### src/rtl/sample_scheduler.sv
// Multi-channel periodic sample scheduler: per-channel period counters feed a round-robin
// arbiter that serialises jobs on one shared readout resource. Optional BUSY watchdog: SAMPLE_SCHED_TIMEOUT_EN.
module sample_scheduler #(
    parameter int NUM_CH         = 4,
    parameter int WIDTH          = 21,
    parameter int TIMEOUT_CYCLES = 1000000
) (
    input  logic                        clk_in,
    input  logic                        rst_in,
    input  logic [NUM_CH*WIDTH-1:0]     period_in,
    input  logic [NUM_CH-1:0]           enable_in,
    input  logic                        done_in,
    output logic                        start_out,
    output logic [$clog2(NUM_CH)-1:0]   ch_out,
    output logic                        busy_out,
    output logic [NUM_CH-1:0]           pending_out,
    output logic [NUM_CH-1:0]           overrun_out,
    input  logic                        clear_flags_in,
    output logic                        timeout_out
);

    localparam int CW = $clog2(NUM_CH);

    typedef enum logic [1:0] {
        ST_IDLE  = 2'd0,
        ST_ISSUE = 2'd1,
        ST_BUSY  = 2'd2
    } state_t;

    if ((NUM_CH < 2) || (NUM_CH > 8) || (TIMEOUT_CYCLES < 1)) begin : g_param_check
        $error("sample_scheduler: parameter out of range");
    end

    state_t                 r_state;
    logic                   r_start;
    logic                   r_busy;
    logic [CW-1:0]          r_ch;
    logic [CW-1:0]          r_rr;
    logic [WIDTH-1:0]       r_count [NUM_CH];
    logic [NUM_CH-1:0]      r_pending;
    logic [NUM_CH-1:0]      r_overrun;

    logic [NUM_CH-1:0]      w_active;
    logic [NUM_CH-1:0]      w_expire;
    logic [NUM_CH-1:0]      w_pending_next;
    logic [NUM_CH-1:0]      w_overrun_next;
    logic [CW:0]            w_pick;
    logic                   w_grant_valid;
    logic [CW-1:0]          w_grant_idx;
    logic                   w_fire;
    logic                   w_to_hit;

    // Round-robin pick: first requester above ptr (wrapping). Returns {valid, index}.
    function automatic logic [CW:0] f_rr_pick(input logic [NUM_CH-1:0] req, input logic [CW-1:0] ptr);
        logic [CW:0] res;
        int          idx;
        res = '0;
        // Walk offsets from farthest to nearest so the nearest requester is the last assignment.
        for (int i = NUM_CH; i >= 1; i--) begin
            idx = (int'(ptr) + i) % NUM_CH;
            if (req[idx]) begin
                res = {1'b1, idx[CW-1:0]};
            end else begin
                res = res;
            end
        end
        return res;
    endfunction

    assign w_pick        = f_rr_pick(r_pending, r_rr);
    assign w_grant_valid = w_pick[CW];
    assign w_grant_idx   = w_pick[CW-1:0];
    assign w_fire        = (r_state == ST_IDLE) && w_grant_valid;

    // Per-channel activity and expiry detection (compare in WIDTH+1 bits so count+1 cannot wrap).
    always_comb begin
        w_active = '0;
        w_expire = '0;
        for (int k = 0; k < NUM_CH; k++) begin
            w_active[k] = enable_in[k] && (period_in[k*WIDTH +: WIDTH] != {WIDTH{1'b0}});
            w_expire[k] = w_active[k] &&
                (({1'b0, r_count[k]} + {{WIDTH{1'b0}}, 1'b1}) >= {1'b0, period_in[k*WIDTH +: WIDTH]});
        end
    end

    // Next pending/overrun bits; an overrun set wins over a same-cycle clear.
    always_comb begin
        w_pending_next = '0;
        w_overrun_next = '0;
        for (int k = 0; k < NUM_CH; k++) begin
            if (!w_active[k]) begin
                w_pending_next[k] = 1'b0;
            end else if (w_expire[k]) begin
                w_pending_next[k] = 1'b1;
            end else if (w_fire && (w_grant_idx == CW'(k))) begin
                w_pending_next[k] = 1'b0;
            end else begin
                w_pending_next[k] = r_pending[k];
            end
            w_overrun_next[k] = (clear_flags_in ? 1'b0 : r_overrun[k]) |
                (w_expire[k] && r_pending[k] && !(w_fire && (w_grant_idx == CW'(k))));
        end
    end

    // Period counters: held at zero while inactive, restart from zero on expiry.
    always_ff @(posedge clk_in or negedge rst_in) begin
        if (!rst_in) begin
            for (int k = 0; k < NUM_CH; k++) begin
                r_count[k] <= {WIDTH{1'b0}};
            end
        end else begin
            for (int k = 0; k < NUM_CH; k++) begin
                if (!w_active[k] || w_expire[k]) begin
                    r_count[k] <= {WIDTH{1'b0}};
                end else begin
                    r_count[k] <= r_count[k] + {{(WIDTH-1){1'b0}}, 1'b1};
                end
            end
        end
    end

    // Request and sticky overrun flag registers.
    always_ff @(posedge clk_in or negedge rst_in) begin
        if (!rst_in) begin
            r_pending <= '0;
            r_overrun <= '0;
        end else begin
            r_pending <= w_pending_next;
            r_overrun <= w_overrun_next;
        end
    end

    // Job sequencer: grant in IDLE, one-cycle start in ISSUE, wait for done in BUSY.
    always_ff @(posedge clk_in or negedge rst_in) begin
        if (!rst_in) begin
            r_state <= ST_IDLE;
            r_start <= 1'b0;
            r_busy  <= 1'b0;
            r_ch    <= '0;
            r_rr    <= CW'(NUM_CH - 1);
        end else begin
            r_start <= 1'b0;
            case (r_state)
                ST_IDLE: begin
                    if (w_grant_valid) begin
                        r_state <= ST_ISSUE;
                        r_start <= 1'b1;
                        r_busy  <= 1'b1;
                        r_ch    <= w_grant_idx;
                        r_rr    <= w_grant_idx;
                    end else begin
                        r_state <= ST_IDLE;
                        r_busy  <= 1'b0;
                    end
                end
                ST_ISSUE: begin
                    if (done_in) begin
                        r_state <= ST_IDLE;
                        r_busy  <= 1'b0;
                    end else begin
                        r_state <= ST_BUSY;
                        r_busy  <= 1'b1;
                    end
                end
                ST_BUSY: begin
                    if (done_in || w_to_hit) begin
                        r_state <= ST_IDLE;
                        r_busy  <= 1'b0;
                    end else begin
                        r_state <= ST_BUSY;
                        r_busy  <= 1'b1;
                    end
                end
                default: begin
                    r_state <= ST_IDLE;
                    r_busy  <= 1'b0;
                end
            endcase
        end
    end

`ifdef SAMPLE_SCHED_TIMEOUT_EN
    localparam int TW = $clog2(TIMEOUT_CYCLES + 1);

    logic [TW-1:0] r_tcnt;
    logic          r_timeout;

    // The r_tcnt value in a BUSY cycle is the number of earlier BUSY cycles of this job.
    assign w_to_hit = (r_state == ST_BUSY) && !done_in && (r_tcnt >= TW'(TIMEOUT_CYCLES - 1));

    // Watchdog counter (cleared in ISSUE) and sticky timeout flag; set wins over clear.
    always_ff @(posedge clk_in or negedge rst_in) begin
        if (!rst_in) begin
            r_tcnt    <= '0;
            r_timeout <= 1'b0;
        end else begin
            if (r_state == ST_ISSUE) begin
                r_tcnt <= '0;
            end else if (r_state == ST_BUSY) begin
                r_tcnt <= r_tcnt + {{(TW-1){1'b0}}, 1'b1};
            end else begin
                r_tcnt <= r_tcnt;
            end
            if (w_to_hit) begin
                r_timeout <= 1'b1;
            end else if (clear_flags_in) begin
                r_timeout <= 1'b0;
            end else begin
                r_timeout <= r_timeout;
            end
        end
    end

    assign timeout_out = r_timeout;
`else
    assign w_to_hit    = 1'b0;
    assign timeout_out = 1'b0;
`endif

    assign start_out   = r_start;
    assign ch_out      = r_ch;
    assign busy_out    = r_busy;
    assign pending_out = r_pending;
    assign overrun_out = r_overrun;

endmodule

### config.mk
export PLATFORM = asap7
export DESIGN_NAME = sample_scheduler
export DESIGN_NICKNAME = d
export VERILOG_FILES = /design/src/rtl/sample_scheduler.sv
export SDC_FILE = /design/constraint.sdc
export NUM_CORES = 1
export LEC_CHECK = 0
export BUFFER_PORTS_ARGS = -buffer_cell BUFx4_ASAP7_75t_R
export CAP_MARGIN = 10
export CORE_MARGIN = 2.5
export CORE_UTILIZATION = 41
export CORNER = TC
export DETAILED_ROUTE_END_ITERATION = 16
export HOLD_SLACK_MARGIN = 6.0
export PLACE_DENSITY = 0.69
export SLEW_MARGIN = 5
export SYNTH_ARGS = -nofsm -noshare
export SYNTH_HDL_FRONTEND = slang
export SYNTH_SLANG_ARGS = --single-unit
### constraint.sdc
# times in ps, capacitances in fF
create_clock -name clk_in -period 620 [get_ports clk_in]
set_input_delay 62 -clock clk_in [delete_from_list [all_inputs] [get_ports clk_in]]
set_output_delay 62 -clock clk_in [all_outputs]
set_load 3 [all_outputs]
# --- Yosys cells after proc, flatten, opt, wreduce, memory -nomap -nowiden ---
# Index checks and enable logic that the tools add are counted.
totals:
  regBits: 100
  latch_bits: 0
  mem_bits_rw: 0
  rom_bits: 0
  inputBits: 92
  output_inout_bits: 13
  word_cells: 139
  mem_count: 0
classes:
  addsub: 12
  n_mul: 0
  div_mod_pow: 0
  n_lt_le_gt_ge: 8
  n_eq_ne: 9
  shifts: 0
  muxes: 43
  bitwise_logic: 8
  n_reduce_logical: 45
op_table:
  columns: ["operator", "n"]
  rows:
  - ["21-bit by 1-bit adder with 22-bit output (second input constant)", 4]
  - ["22-bit by 21-bit >= comparator with 1-bit output", 4]
  - ["21-bit by 1-bit adder with 21-bit output (second input constant)", 4]
  - ["21-bit two-way mux", 4]
  - ["21-bit nonzero test", 4]
  - ["1-bit two-way mux", 28]
  - ["1-bit logical AND", 21]
  - ["3-bit by 4-bit < comparator with 1-bit output (second input constant)", 4]
  - ["3-bit two-way mux", 4]
  - ["3-bit by 1-bit != test with 1-bit output (second input constant)", 4]
  - ["2-bit OR reduction", 5]
  - ["1-bit binary-select mux with 2-bit select", 4]
  - ["1-bit logical NOT", 8]
  - ["2-bit equality test (second input constant)", 3]
  - ["2-bit by 1-bit adder with 2-bit output (second input constant)", 2]
  - ["2-bit adder (second input constant)", 2]
  - ["1-bit AND (first input constant)", 4]
  - ["2-bit by 1-bit equality test with 1-bit output (second input constant)", 2]
  - ["2-bit logical NOT", 2]
  - ["1-bit logical OR", 4]
  - ["1-bit OR", 4]
  - ["2-bit one-hot mux with 2 select lines", 1]
  - ["2-bit two-way mux", 1]
  - ["1-bit one-hot mux with 2 select lines", 1]
  - ["2-bit AND reduction", 1]

# --- Longest topological paths before layout ---
# Gate-level depths: netlist of the first run.
depth:
  ltp_word: 15
  mapped_depth: 14
  mapped_depth_nobuf: 9

# --- Least setup slack after synthesis of the first run ---
# Ideal clock, no wire load.
synth_path:
  path_kind: "reg2reg"
  start: "register r_count[63] in the netlist's numbering"
  end: "register r_count[76] in the netlist's numbering"
  setup_ps: 22.7
  t_arrival_ps: 456.4
  t_required_ps: 597.3
  setup_slack_ps: 140.8
  path_stages_with_launch: 13
  path_buffers: 3
  synth_period_minus_slack_ps: 479.2
  path_cell_list: "DFFASRHQNx1 -> BUFx6f -> OR5x1 -> OR4x1 -> BUFx4f -> OR3x1 -> XOR2x2 -> AO32x1 -> OR3x1 -> AOI21x1 -> AO21x2 -> BUFx3 -> AND4x1"
synth_between:
  elab_chain_len: 5
  word_cells_on_any_way: 6
  cone_classes: "add/sub (2); order compare (1); mux (1); reduce/logical (2)"
synth_lines:
  columns: ["element", "line", "rtl"]
  rows:
  - ["from (decl)", "39", "logic [WIDTH-1:0] r_count [NUM_CH];"]
  - ["from (signal, indexed assignment)", "109", "r_count[k] <= {WIDTH{1'b0}};"]
  - ["from (signal, indexed assignment)", "114", "r_count[k] <= {WIDTH{1'b0}};"]
  - ["from (signal, indexed assignment)", "116", "r_count[k] <= r_count[k] + {{(WIDTH-1){1'b0}}, 1'b1};"]
  - ["21-bit by 1-bit adder with 22-bit output", "82", "(({1'b0, r_count[k]} + {{WIDTH{1'b0}}, 1'b1}) >= {1'b0, period_in[k*WIDTH +: WIDTH]});"]
  - ["22-bit by 21-bit >= comparator with 1-bit output", "82", null]
  - ["1-bit logical AND", "81", "w_expire[k] = w_active[k] &&"]
  - ["1-bit logical OR", "113", "if (!w_active[k] || w_expire[k]) begin"]
  - ["21-bit two-way mux *", "113", null]
# Every way passes the cells marked *; elsewhere a longest branch is shown, timed or not.
# A chain may end at the register's enable or synchronous reset.

# --- Final worst setup path of the first run ---
layout_path:
  start: "register r_count[65] in the netlist's numbering"
  end: "register r_overrun[0], in the netlist overrun_out[0]"
layout_between:
  elab_chain_len: 6
layout_lines:
  columns: ["element", "line", "rtl"]
  rows:
  - ["21-bit by 1-bit adder with 22-bit output", "82", null]
  - ["22-bit by 21-bit >= comparator with 1-bit output", "82", null]
  - ["1-bit logical AND", "81", null]
  - ["1-bit logical AND (2 in series)", "101", "(w_expire[k] && r_pending[k] && !(w_fire && (w_grant_idx == CW'(k))));"]
  - ["1-bit OR", "100", "w_overrun_next[k] = (clear_flags_in ? 1'b0 : r_overrun[k]) |"]
  - ["named net w_overrun_next[0]", "46", "logic [NUM_CH-1:0] w_overrun_next;"]
  - ["to (signal assigned)", "129", "r_overrun <= w_overrun_next;"]
  - ["to (decl)", "41", "logic [NUM_CH-1:0] r_overrun;"]
# The timed path passes the listed nets, and every way through them passes these cells.

==> qor.yml, run 1 <==
cts_tree: "done"
tightestPinTransition_ps: 143
n_antenna_cell: 0
clock_sinks: 99
ys_types: 50
dr.pass1.iters: 4
post_drt_via_cell_ratio: 7.65
grt_pass1_vias: 8619
dieArea_um2: 512
cp_cell_sequence: "OR5x1 -> OR4x1 -> OA211x2 -> AO221x1 -> OR4x1 -> OR5x1 -> AO31x2 -> AO21x2 -> OAI22x1"
routed_wl_mm: 2.85
relSlewSlack: 0.552
area_growth_pct: 14.0
crit_required_ps: 671
hp-class: "in2async"
synth_compound_area_frac: 0.238
netlist_top_cells_area: "DFFASRHQNx1 (29%), XNOR2x2 (6.2%), OR3x1 (5.2%), AND3x1 (4.2%), OR4x1 (3.9%)"
placementRows: 64
synth-simple-area-share: 0.298
synth.avg_cell_area_um2: 0.134
final_antenna_net_count: 0
final_common_cell: "BUFx4"
layout_common_cells: "BUFx4 (112), DFFASRHQNx1 (99), TIEHIx1 (99)"
power.total_uw: 302
leakage_nw: 111
max_freq_mhz: 1830
start_util: 0.421
fin_tns_setup_ps: 0
cap_violations: 0
synth_top_area_frac: 0.294
synth-seq-cells: 99
n_fill_cell: 1552
port_buffers: 103
cts_buffers: 9
startpoint_type: "flop"
cpPeakStageDelay_ps: 94
ys_warn_count: 1
timing.final.crit_share: 0.879
drt_iter0_markers: 289
nets: 1223
end_kind: "flop"
p_per_area_mw_per_mm2: 2080
clk_pin_slew_worst_paths_ps: 30
drive_gt1_frac: 0.339
post-route-util: 0.479
synthesis.area_um2: 128
clock-root-buffer: "BUFx4"
rsz0062_at_grt: "false"
die_w_um: 22.6
dr_total_vias: 9660
yosysTopAreaCell: "DFFASRHQNx1"
period_minus_slack_ps: 545
clk_path_buf_depth: 2
ys.flop_type: "DFFASRHQNx1"
clk_latency_ps: 69
fp.coreArea_um2: 303
status: "completed"
slowest_stage: "OR4x1"
arrival_ps: 596
synth_xor_xnor_area_share: 0.0944
gp_congestion: 0.563
synth_seq_area_share: 0.294
crit_type: "reg2reg"
drv_slew: 0
routedWlPerCell_um: 2.25
finalClockSkew_ps: 5.97
ir_drop_v: 0.00121
htreeDepth: 3
synth-async-reset-ratio: 1.00
hpwlAfterDp_mm: 2.24
track_usage: 0.0660
synth-adder-area-share: 0.00720
num_io_pins: 105
drc: 0
synth_comb_area_leader: "simple AND/OR/NAND/NOR gates"
globalRouteOverflowTotal: 0
die_h_um: 22.6
reg2reg_depth: 9
grt_pass1_wl_mm: 4.46
finalSetupViolCount: 0
syn_inst: 953
cp_max_fo: 23
grt_max_degree: 100
hold_viol: 0
metal layers:
| layer | vias up | wire length, um | track usage | part of all wire |
|---|---|---|---|---|
| M7 | - | 0 | 0 | 0 |
| M6 | 0 | 0 | 0 | 0 |
| M5 | 0 | 84 | 0.0153 | 0.029 |
| M4 | 66 | 274 | 0.0200 | 0.096 |
| M3 | 521 | 1320 | 0.124 | 0.46 |
| M2 | 5382 | 1170 | 0.162 | 0.41 |
| M1 | 3691 | - | - | - |
stage by stage:
step | hold WS (ps) | setup WS (ps) | cell area [um2] | std cells
finish | 22.3 | 75.0 | 145 | 1263
global route | 17.0 | 60.8 | 145 | 1263
floorplan | 35.3 | 141 | 132 | 1051
global placement | 56.6 | 84.2 | 143 | 1242
detailed placement | 56.6 | 79.1 | 143 | 1242
CTS | 6.59 | 79.0 | 144 | 1258
Yosys cell counts (2+ instances only):
| cell | count |
|---|---|
| BUFx6f | 5 |
| MAJx2 | 7 |
| OR5x1 | 13 |
| OAI22x1 | 4 |
| AOI21x1 | 16 |
| OR4x2 | 2 |
| OA21x2 | 33 |
| OA31x2 | 19 |
| XOR2x2 | 25 |
| NAND2x2 | 2 |
| INVx1 | 94 |
| AOI221x1 | 2 |
| AO21x1 | 32 |
| AO22x1 | 10 |
| NAND3x1 | 6 |
| AO31x2 | 5 |
| OA33x2 | 3 |
| OR3x1 | 76 |
| BUFx3 | 9 |
| AOI22x1 | 7 |
| OA211x2 | 14 |
| OR2x2 | 33 |
| XNOR2x2 | 49 |
| BUFx4f | 3 |
| DFFASRHQNx1 | 99 |
| NOR2x1 | 48 |
| NOR3x1 | 16 |
| AOI211x1 | 3 |
| AND4x1 | 16 |
| AND2x2 | 36 |
| OR4x1 | 49 |
| AO32x1 | 7 |
| OAI21x1 | 36 |
| AO211x2 | 6 |
| NAND2x1 | 37 |
| AO222x2 | 2 |
| AND3x1 | 61 |
| OA22x2 | 10 |
| AO221x1 | 15 |
| BUFx2 | 32 |
| AND5x1 | 2 |
critical path, delay by kind of cell, from the launching register on:
family | cells | cell delay [ps]
flops | 1 | 86
compound gates | 5 | 188
simple gates | 4 | 247
final cells by class:
cell class	count	area (um2)	share of cell area
clock buffers	12	1.37	0.00943
clock inverters	3	0.262	0.00181
inverters	94	4.11	0.0283
multi-input cells	708	81.3	0.560
flip-flops and latches	99	37.5	0.258
well taps	128	3.73	0.0257
tie cells	100	4.37	0.0301
repair buffers	119	12.6	0.0868
state kept, by name (all words and copies together) (netlist names):
signal	flops
r_rr	2
pending_out	4
ch_out	2
r_state	2
busy_out	1
r_count	84
overrun_out	4
cell families (layout without fill, tap and decap cells):
kind of cell	count (synthesis)	in the layout
XOR/XNOR	75	75
buffers and inverters	144	228
adder cells (fa/ha/maj)	7	7
flip-flops	99	99
AND/OR/NAND/NOR	398	398
AO/OA/AOI/OAI	228	228
other	2	100
what timing repair did:
| action | 4_1_cts | 5_1_grt |
|---|---|---|
| setup buffers | 0 | 0 |
| resized for setup | 0 | 0 |
| endpoints found under the hold margin | 1 | 5 |
| endpoints found under the setup margin | 0 | 0 |
| hold buffers | 1 | 3 |
power breakdown:
part           internal (mW)  total (mW)  switching [mW]
Combinational         0.0397      0.0794          0.0396
Clock                 0.0425       0.109          0.0661
Sequential             0.109       0.114         0.00444
Total                  0.192       0.302           0.110
final timing paths:
kind	startpoint	endpoint	slack (ps)
min in group clk_in	done_in	r_state[1]	23
max reg2reg	r_count[65]	overrun_out[0]	75
min	rst_in	r_count[31]	22
min reg2reg	overrun_out[0]	overrun_out[0]	55
max in group asynchronous	rst_in	r_rr[1]	492
max	r_count[65]	overrun_out[0]	75
Power figures use the tool's default switching activity.
==> inputs of run 2 (changes only) <==
--- a/config.mk
+++ b/config.mk
@@ -5,14 +5,14 @@
 export SDC_FILE = /design/constraint.sdc
 export NUM_CORES = 1
 export LEC_CHECK = 0
-export BUFFER_PORTS_ARGS = -buffer_cell BUFx4_ASAP7_75t_R
+export BUFFER_PORTS_ARGS = -buffer_cell BUFx2_ASAP7_75t_R
 export CAP_MARGIN = 10
 export CORE_MARGIN = 2.5
-export CORE_UTILIZATION = 41
+export CORE_UTILIZATION = 61
 export CORNER = TC
 export DETAILED_ROUTE_END_ITERATION = 16
 export HOLD_SLACK_MARGIN = 6.0
-export PLACE_DENSITY = 0.69
+export PLACE_DENSITY = 0.92
 export SLEW_MARGIN = 5
 export SYNTH_ARGS = -nofsm -noshare
 export SYNTH_HDL_FRONTEND = slang
==> qor.yml, run 2 (synthesized netlist as in run 1, its figures left out) <==
area_growth_pct: 10.1  # was 14.0%
start_util: 0.630  # was 0.421
grt_use_m2: 0.184  # was 0.162
n_fill_cell: 1088  # was 1552
whs_ps: 12.1  # was 22.3 ps
grt_pass1_vias: 8821  # was 8619
n_antenna_cell: 0  # unchanged
slowest_stage: "OR4x1"  # unchanged
cts_buffers: 9  # unchanged
num_io_pins: 105  # unchanged
die_h_um: 19.5  # was 22.6 um
max_freq_mhz: 1850  # was 1830 MHz
hold_viol: 0  # unchanged
dr_total_vias: 9627  # was 9660
dr.pass1.iters: 4  # unchanged
die_w_um: 19.5  # was 22.6 um
drive_gt1_frac: 0.335  # was 0.339
leakage_nw: 103  # was 111 nW
end_kind: "flop"  # unchanged
hp-class: "in2async"  # unchanged
relSlewSlack: 0.207  # was 0.552
period_minus_slack_ps: 542  # was 545 ps
final_common_cell: "BUFx2"  # was BUFx4
drt_iter0_markers: 244  # was 289
crit_type: "reg2reg"  # unchanged
p_per_area_mw_per_mm2: 2140  # was 2080 mW/mm2
port_buffers: 103  # unchanged
wl_m3_mm: 1.38  # was 1.32 mm
drv_slew: 0  # unchanged
m3_usage: 0.175  # was 0.124
grt_max_degree: 70  # was 100
regMostFlops: "r_count"  # unchanged
hpwlAfterDp_mm: 2.18  # was 2.24 mm
track_usage: 0.0845  # was 0.0660
groute.layer.m4.usage: 0.0247  # was 0.0200
cpPeakStageDelay_ps: 94  # about the same
tightestPinTransition_ps: 254  # was 143 ps
largest_reg_flops: 84  # unchanged
cts_tree: "done"  # unchanged
clk_path_buf_depth: 2  # unchanged
wl_m4_um: 308  # was 274 um
globalRouteOverflowTotal: 0  # unchanged
layout_common_cells: "BUFx2 (104), DFFASRHQNx1 (99), TIEHIx1 (99)"  # was BUFx4 (112), DFFASRHQNx1 (99), TIEHIx1 (99)
clk_latency_ps: 69  # about the same
fp.coreArea_um2: 202  # was 303 um2
routedWlPerCell_um: 2.22  # was 2.25 um
cap_violations: 0  # unchanged
clk_pin_slew_worst_paths_ps: 31  # was 30 ps
clock-root-buffer: "BUFx4"  # unchanged
crit_required_ps: 670  # was 671 ps
finalClockSkew_ps: 5.96  # was 5.97 ps
cts_setup_buffers: 0  # unchanged
post_drt_via_cell_ratio: 7.82  # was 7.65
nets: 1214  # was 1223
m2Wirelength_um: 936  # was 1.17 mm
placementRows: 52  # was 64
cp_cell_sequence: "OR5x1 -> OR4x1 -> OA211x2 -> AO221x1 -> OR4x1 -> OR5x1 -> AO31x2 -> AO21x2 -> OAI22x1"  # unchanged
crit_start: "r_count[65]"  # unchanged
ir_drop_v: 0.00111  # was 0.00121 V
crit_buf_inv: 0  # unchanged
fin_tns_setup_ps: 0  # unchanged
rsz0062_at_grt: "false"  # unchanged
final_antenna_net_count: 0  # unchanged
dieArea_um2: 379  # was 512 um2
crit_family: "simple AND/OR/NAND/NOR gates"  # unchanged
gp_congestion: 0.591  # was 0.563
status: "completed"  # unchanged
power.total_uw: 301  # was 302 uW
grt_pass1_wl_mm: 4.31  # was 4.46 mm
clock_sinks: 99  # unchanged
cp_max_fo: 23  # unchanged
routed_wl_mm: 2.73  # was 2.85 mm
drc: 0  # unchanged
htreeDepth: 3  # unchanged
r2r-start: "r_count[65]"  # unchanged
startpoint_type: "flop"  # unchanged
timing.final.crit_share: 0.874  # was 0.879
grt.busiest_layer: "M2"  # unchanged
finalSetupViolCount: 0  # unchanged
arrival_ps: 592  # was 596 ps
==> run 2: cell types whose count changed in the layout (fill, tap and decap cells not counted), sizes merged <==
cell  before  now
INV       97   98
BUF      131  122
==> run 2: timing repair <==
item,4_1_cts,5_1_grt
hold buffers,1,1
resized for setup,0,0
endpoints found under the hold margin,1,1
==> run 2: cell type report <==
type	instances	area, um2	share of cell area
Multi-Input combinational cell	708	81.3	0.580
Tap cell	104	3.03	0.0216
Sequential cell	99	37.5	0.267
Inverter	94	4.11	0.0293
Clock buffer	12	1.50	0.0107
Clock inverter	4	0.365	0.00260
Timing Repair Buffer	110	8.11	0.0578
Tie cell	100	4.37	0.0312
==> run 2: path summary, 6_finish.rpt <==
path | to | slack, ps | cells past startpoint
max | overrun_out[0] | 78 | 9
min | r_count[33] | 12 | 1
max reg2reg | overrun_out[0] | 78 | 9
min reg2reg | overrun_out[0] | 56 | 1
max in group asynchronous | r_count[0] | 475 | 2
min in group clk_in | r_state[1] | 16 | 3
==> run 2: worst reg2reg max path, stage delays in order (launching register included) <==
cell and delay (ps):
DFFASRHQNx1 83, OR5x1 66, OR4x1 94, OA211x2 59, AO221x1 35, OR4x1 42, OR5x1 46, AO31x2 20
AO21x2 49, OAI22x1 30
==> run 2: per-layer routing <==
layer	vias up	share of wire
M1	3676	-
M2	5224	0.34
M3	643	0.50
M4	84	0.11
M5	0	0.039
M6	0	0
M7	-	0
==> run 2: power breakdown <==
group | switching (mW) | internal [mW] | total (mW)
Sequential | 0.00504 | 0.109 | 0.115
Combinational | 0.0384 | 0.0314 | 0.0699
Clock | 0.0676 | 0.0487 | 0.116
Total | 0.111 | 0.190 | 0.301
==> run 2: per-stage QoR <==
step	util	cell area, um2	std cells	setup WS, ps
2_1_floorplan	-	132	1051	141
3_3_place_gp	0.683	138	1213	91.6
3_5_place_dp	0.683	138	1213	83.9
4_1_cts	0.693	140	1230	84.6
5_1_grt	0.693	140	1231	67.4
6_report	0.693	140	1231	78.2
==> inputs of run 3 (changes only) <==
--- a/config.mk
+++ b/config.mk
@@ -5,6 +5,7 @@
 export SDC_FILE = /design/constraint.sdc
 export NUM_CORES = 1
 export LEC_CHECK = 0
+export ABC_AREA = 1
 export BUFFER_PORTS_ARGS = -buffer_cell BUFx2_ASAP7_75t_R
 export CAP_MARGIN = 10
 export CORE_MARGIN = 2.5
@@ -12,7 +13,7 @@
 export CORNER = TC
 export DETAILED_ROUTE_END_ITERATION = 16
 export HOLD_SLACK_MARGIN = 6.0
-export PLACE_DENSITY = 0.92
+export PLACE_DENSITY = 0.91
 export SLEW_MARGIN = 5
 export SYNTH_ARGS = -nofsm -noshare
 export SYNTH_HDL_FRONTEND = slang
==> qor.yml, run 3 <==
routed_wl_mm: 2.84  # was 2.73 mm
clock-root-buffer: "BUFx4"  # unchanged
fin_tns_setup_ps: 0  # unchanged
htreeDepth: 3  # unchanged
crit_start: "r_count[0]"  # was r_count[65]
grt_pass1_vias: 9873  # was 8821
clock_sinks: 99  # unchanged
dieArea_um2: 424  # was 379 um2
routedWlPerCell_um: 1.81  # was 2.22 um
hp-class: "in2async"  # unchanged
status: "completed"  # unchanged
crit_type: "reg2reg"  # unchanged
die_w_um: 20.6  # was 19.5 um
finalClockSkew_ps: 7.29  # was 5.96 ps
tightestPinTransition_ps: 249  # was 254 ps
p_per_area_mw_per_mm2: 1930  # was 2140 mW/mm2
yosysTopAreaCell: "DFFASRHQNx1"  # unchanged
dr.pass1.iters: 5  # was 4
max_freq_mhz: 1920  # was 1850 MHz
track_usage: 0.0813  # was 0.0845
cp_max_fo: 21  # was 23
drive_gt1_frac: 0.206  # was 0.335
arrival_ps: 581  # was 592 ps
n_antenna_cell: 0  # unchanged
layout_common_cells: "INVx1 (228), NOR2x1 (207), NAND2x1 (185)"  # was BUFx2 (104), DFFASRHQNx1 (99), TIEHIx1 (99)
clk_latency_ps: 72  # was 69 ps
rsz0062_at_grt: "false"  # unchanged
drt_iter0_markers: 145  # was 244
largest_reg_flops: 84  # unchanged
drv_slew: 0  # unchanged
ir_drop_v: 0.00117  # was 0.00111 V
synth_xor_xnor_area_share: 0.0664  # was 0.0944
timing.final.crit_share: 0.839  # was 0.874
dr_total_vias: 10400  # was 9627
hpwlAfterDp_mm: 2.47  # was 2.18 mm
final_common_cell: "INVx1"  # was BUFx2
relSlewSlack: 0.223  # was 0.207
hold_viol: 0  # unchanged
leakage_nw: 120  # was 103 nW
yosysMostFrequentCell: "INVx1"  # was DFFASRHQNx1
cap_violations: 0  # unchanged
area_growth_pct: 11.3  # was 10.1%
synth_compound_area_frac: 0.157  # was 0.238
drc: 0  # unchanged
cts_resized: 0  # unchanged
port_buffers: 103  # unchanged
r2r-start: "r_count[0]"  # was r_count[65]
ys_types: 37  # was 50
die_h_um: 20.6  # was 19.5 um
crit_required_ps: 681  # was 670 ps
netlist_top_cells_area: "DFFASRHQNx1 (25%), NOR2x1 (12%), NAND2x1 (11%), OAI21x1 (8.3%), INVx1 (6.7%)"  # was DFFASRHQNx1 (29%), XNOR2x2 (6.2%), OR3x1 (5.2%), AND3x1 (4.2%), OR4x1 (3.9%)
num_io_pins: 105  # unchanged
regMostFlops: "r_count"  # unchanged
finalSetupViolCount: 0  # unchanged
synth-async-reset-ratio: 1.00  # unchanged
start_util: 0.632  # was 0.630
nets: 1539  # was 1214
globalRouteOverflowTotal: 0  # unchanged
fp.coreArea_um2: 234  # was 202 um2
gp_congestion: 0.586  # was 0.591
cts_buffers: 9  # unchanged
synth_top_area_frac: 0.253  # was 0.294
final_antenna_net_count: 0  # unchanged
grt_pass1_wl_mm: 4.63  # was 4.31 mm
ys.flop_type: "DFFASRHQNx1"  # unchanged
post_drt_via_cell_ratio: 6.62  # was 7.82
end_kind: "flop"  # unchanged
clk_pin_slew_worst_paths_ps: 36  # was 31 ps
synth-simple-area-share: 0.434  # was 0.298
synth-seq-cells: 99  # unchanged
period_minus_slack_ps: 520  # was 542 ps
post-route-util: 0.703  # was 0.693
clk_path_buf_depth: 2  # unchanged
ys_warn_count: 1  # unchanged
cts_tree: "done"  # unchanged
synth-adder-area-share: 0.00886  # was 0.00720
startpoint_type: "flop"  # unchanged
synthesis.area_um2: 148  # was 128 um2
syn_inst: 1244  # was 953
synth_comb_area_leader: "simple AND/OR/NAND/NOR gates"  # unchanged
grt_max_degree: 65  # was 70
placementRows: 56  # was 52
synth_seq_area_share: 0.253  # was 0.294
synth.avg_cell_area_um2: 0.119  # was 0.134 um2
synthTopCellsByCount: "INVx1 (228), NOR2x1 (207), NAND2x1 (185)"  # was DFFASRHQNx1 (99), INVx1 (94), OR3x1 (76)
-- run 3: changes by cell type after synthesis, moves of 39 or more --
cell,previous run,this run
OR3x1,76,6
INVx1,94,228
OR4x1,49,9
NOR3x1,16,55
NAND2x1,37,185
NOR2x1,48,207
AOI21x1,16,60
AND3x1,61,19
OAI21x1,36,105
-- run 3: metal layers --
layer	share of wire	up-vias	wire length [um]	GRT usage
M5	0.032	0	92	0.0193
M1	-	4179	-	-
M4	0.10	85	291	0.0272
M7	0	-	0	0
M6	0	0	0	0
M2	0.35	5582	988	0.172
M3	0.52	512	1460	0.174
-- run 3: area by class of cell --
cell class	instances	area, um2
sequential	99	37.5
clock inverter	7	1.87
tie	100	4.37
clock buffer	9	0.919
timing repair buffer	109	8.03
multi-input combinational	898	98.7
fill	1230	69.6
tap	112	3.27
inverter	230	10.1
-- run 3: cell families (layout without fill, tap and decap cells) --
kind of cell    after synthesis  after routing
xor+xnor                     61             61
compound gates              203            203
fa+ha+maj                    10             10
other cells                   2            100
flops                        99             99
buf+inv                     245            355
simple gates                624            624
-- run 3: final timing paths --
kind / endpoint / cells after the start / slack, ps
min in group clk_in: pending_out[0] / 4 / 26
max in group asynchronous: r_count[8] / 2 / 472
worst max register to register: r_count[7] / 14 / 100
worst min register to register: overrun_out[1] / 3 / 66
worst max-delay path: r_count[7] / 14 / 100
worst min-delay path: r_count[62] / 1 / 8
-- run 3: metrics by stage --
stage	cells	setup slack, ps	power (mW)	area (um2)	hold WS [ps]
after floorplan	1342	187	0.181	152	35.3
after global placement	1547	120	0.205	162	68.2
after CTS	1564	106	0.320	165	14.6
final	1564	99.5	0.317	165	7.92
after global routing	1564	82.0	0.330	165	19.5
after detailed placement	1547	110	0.206	162	68.8
-- run 3: repair_timing --
item	in CTS	in global routing
endpoints found under the hold margin	1	0
setup endpoints to repair	0	0
setup buffers	0	0
hold buffers	1	0
-- run 3: power breakdown --
part / switching (mW) / leakage (nW) / internal (mW)
registers: 0.00547 / 14.1 / 0.111
clock network: 0.0786 / 2.28 / 0.0362
logic: 0.0539 / 103 / 0.0322
-- run 3: critical path: stages (launching register included) --
cell         delay [ps]
DFFASRHQNx1          78
NOR2x2               29
NAND2x2              46
NOR2x2               46
NAND2x2              22
INVx1                16
NOR2x2               18
XOR2x1               31
NAND2x1              17
INVx1                13
AOI21x1              12
NOR2x1               14
OAI21x1              17
NAND3x2             104
NOR2x2               27
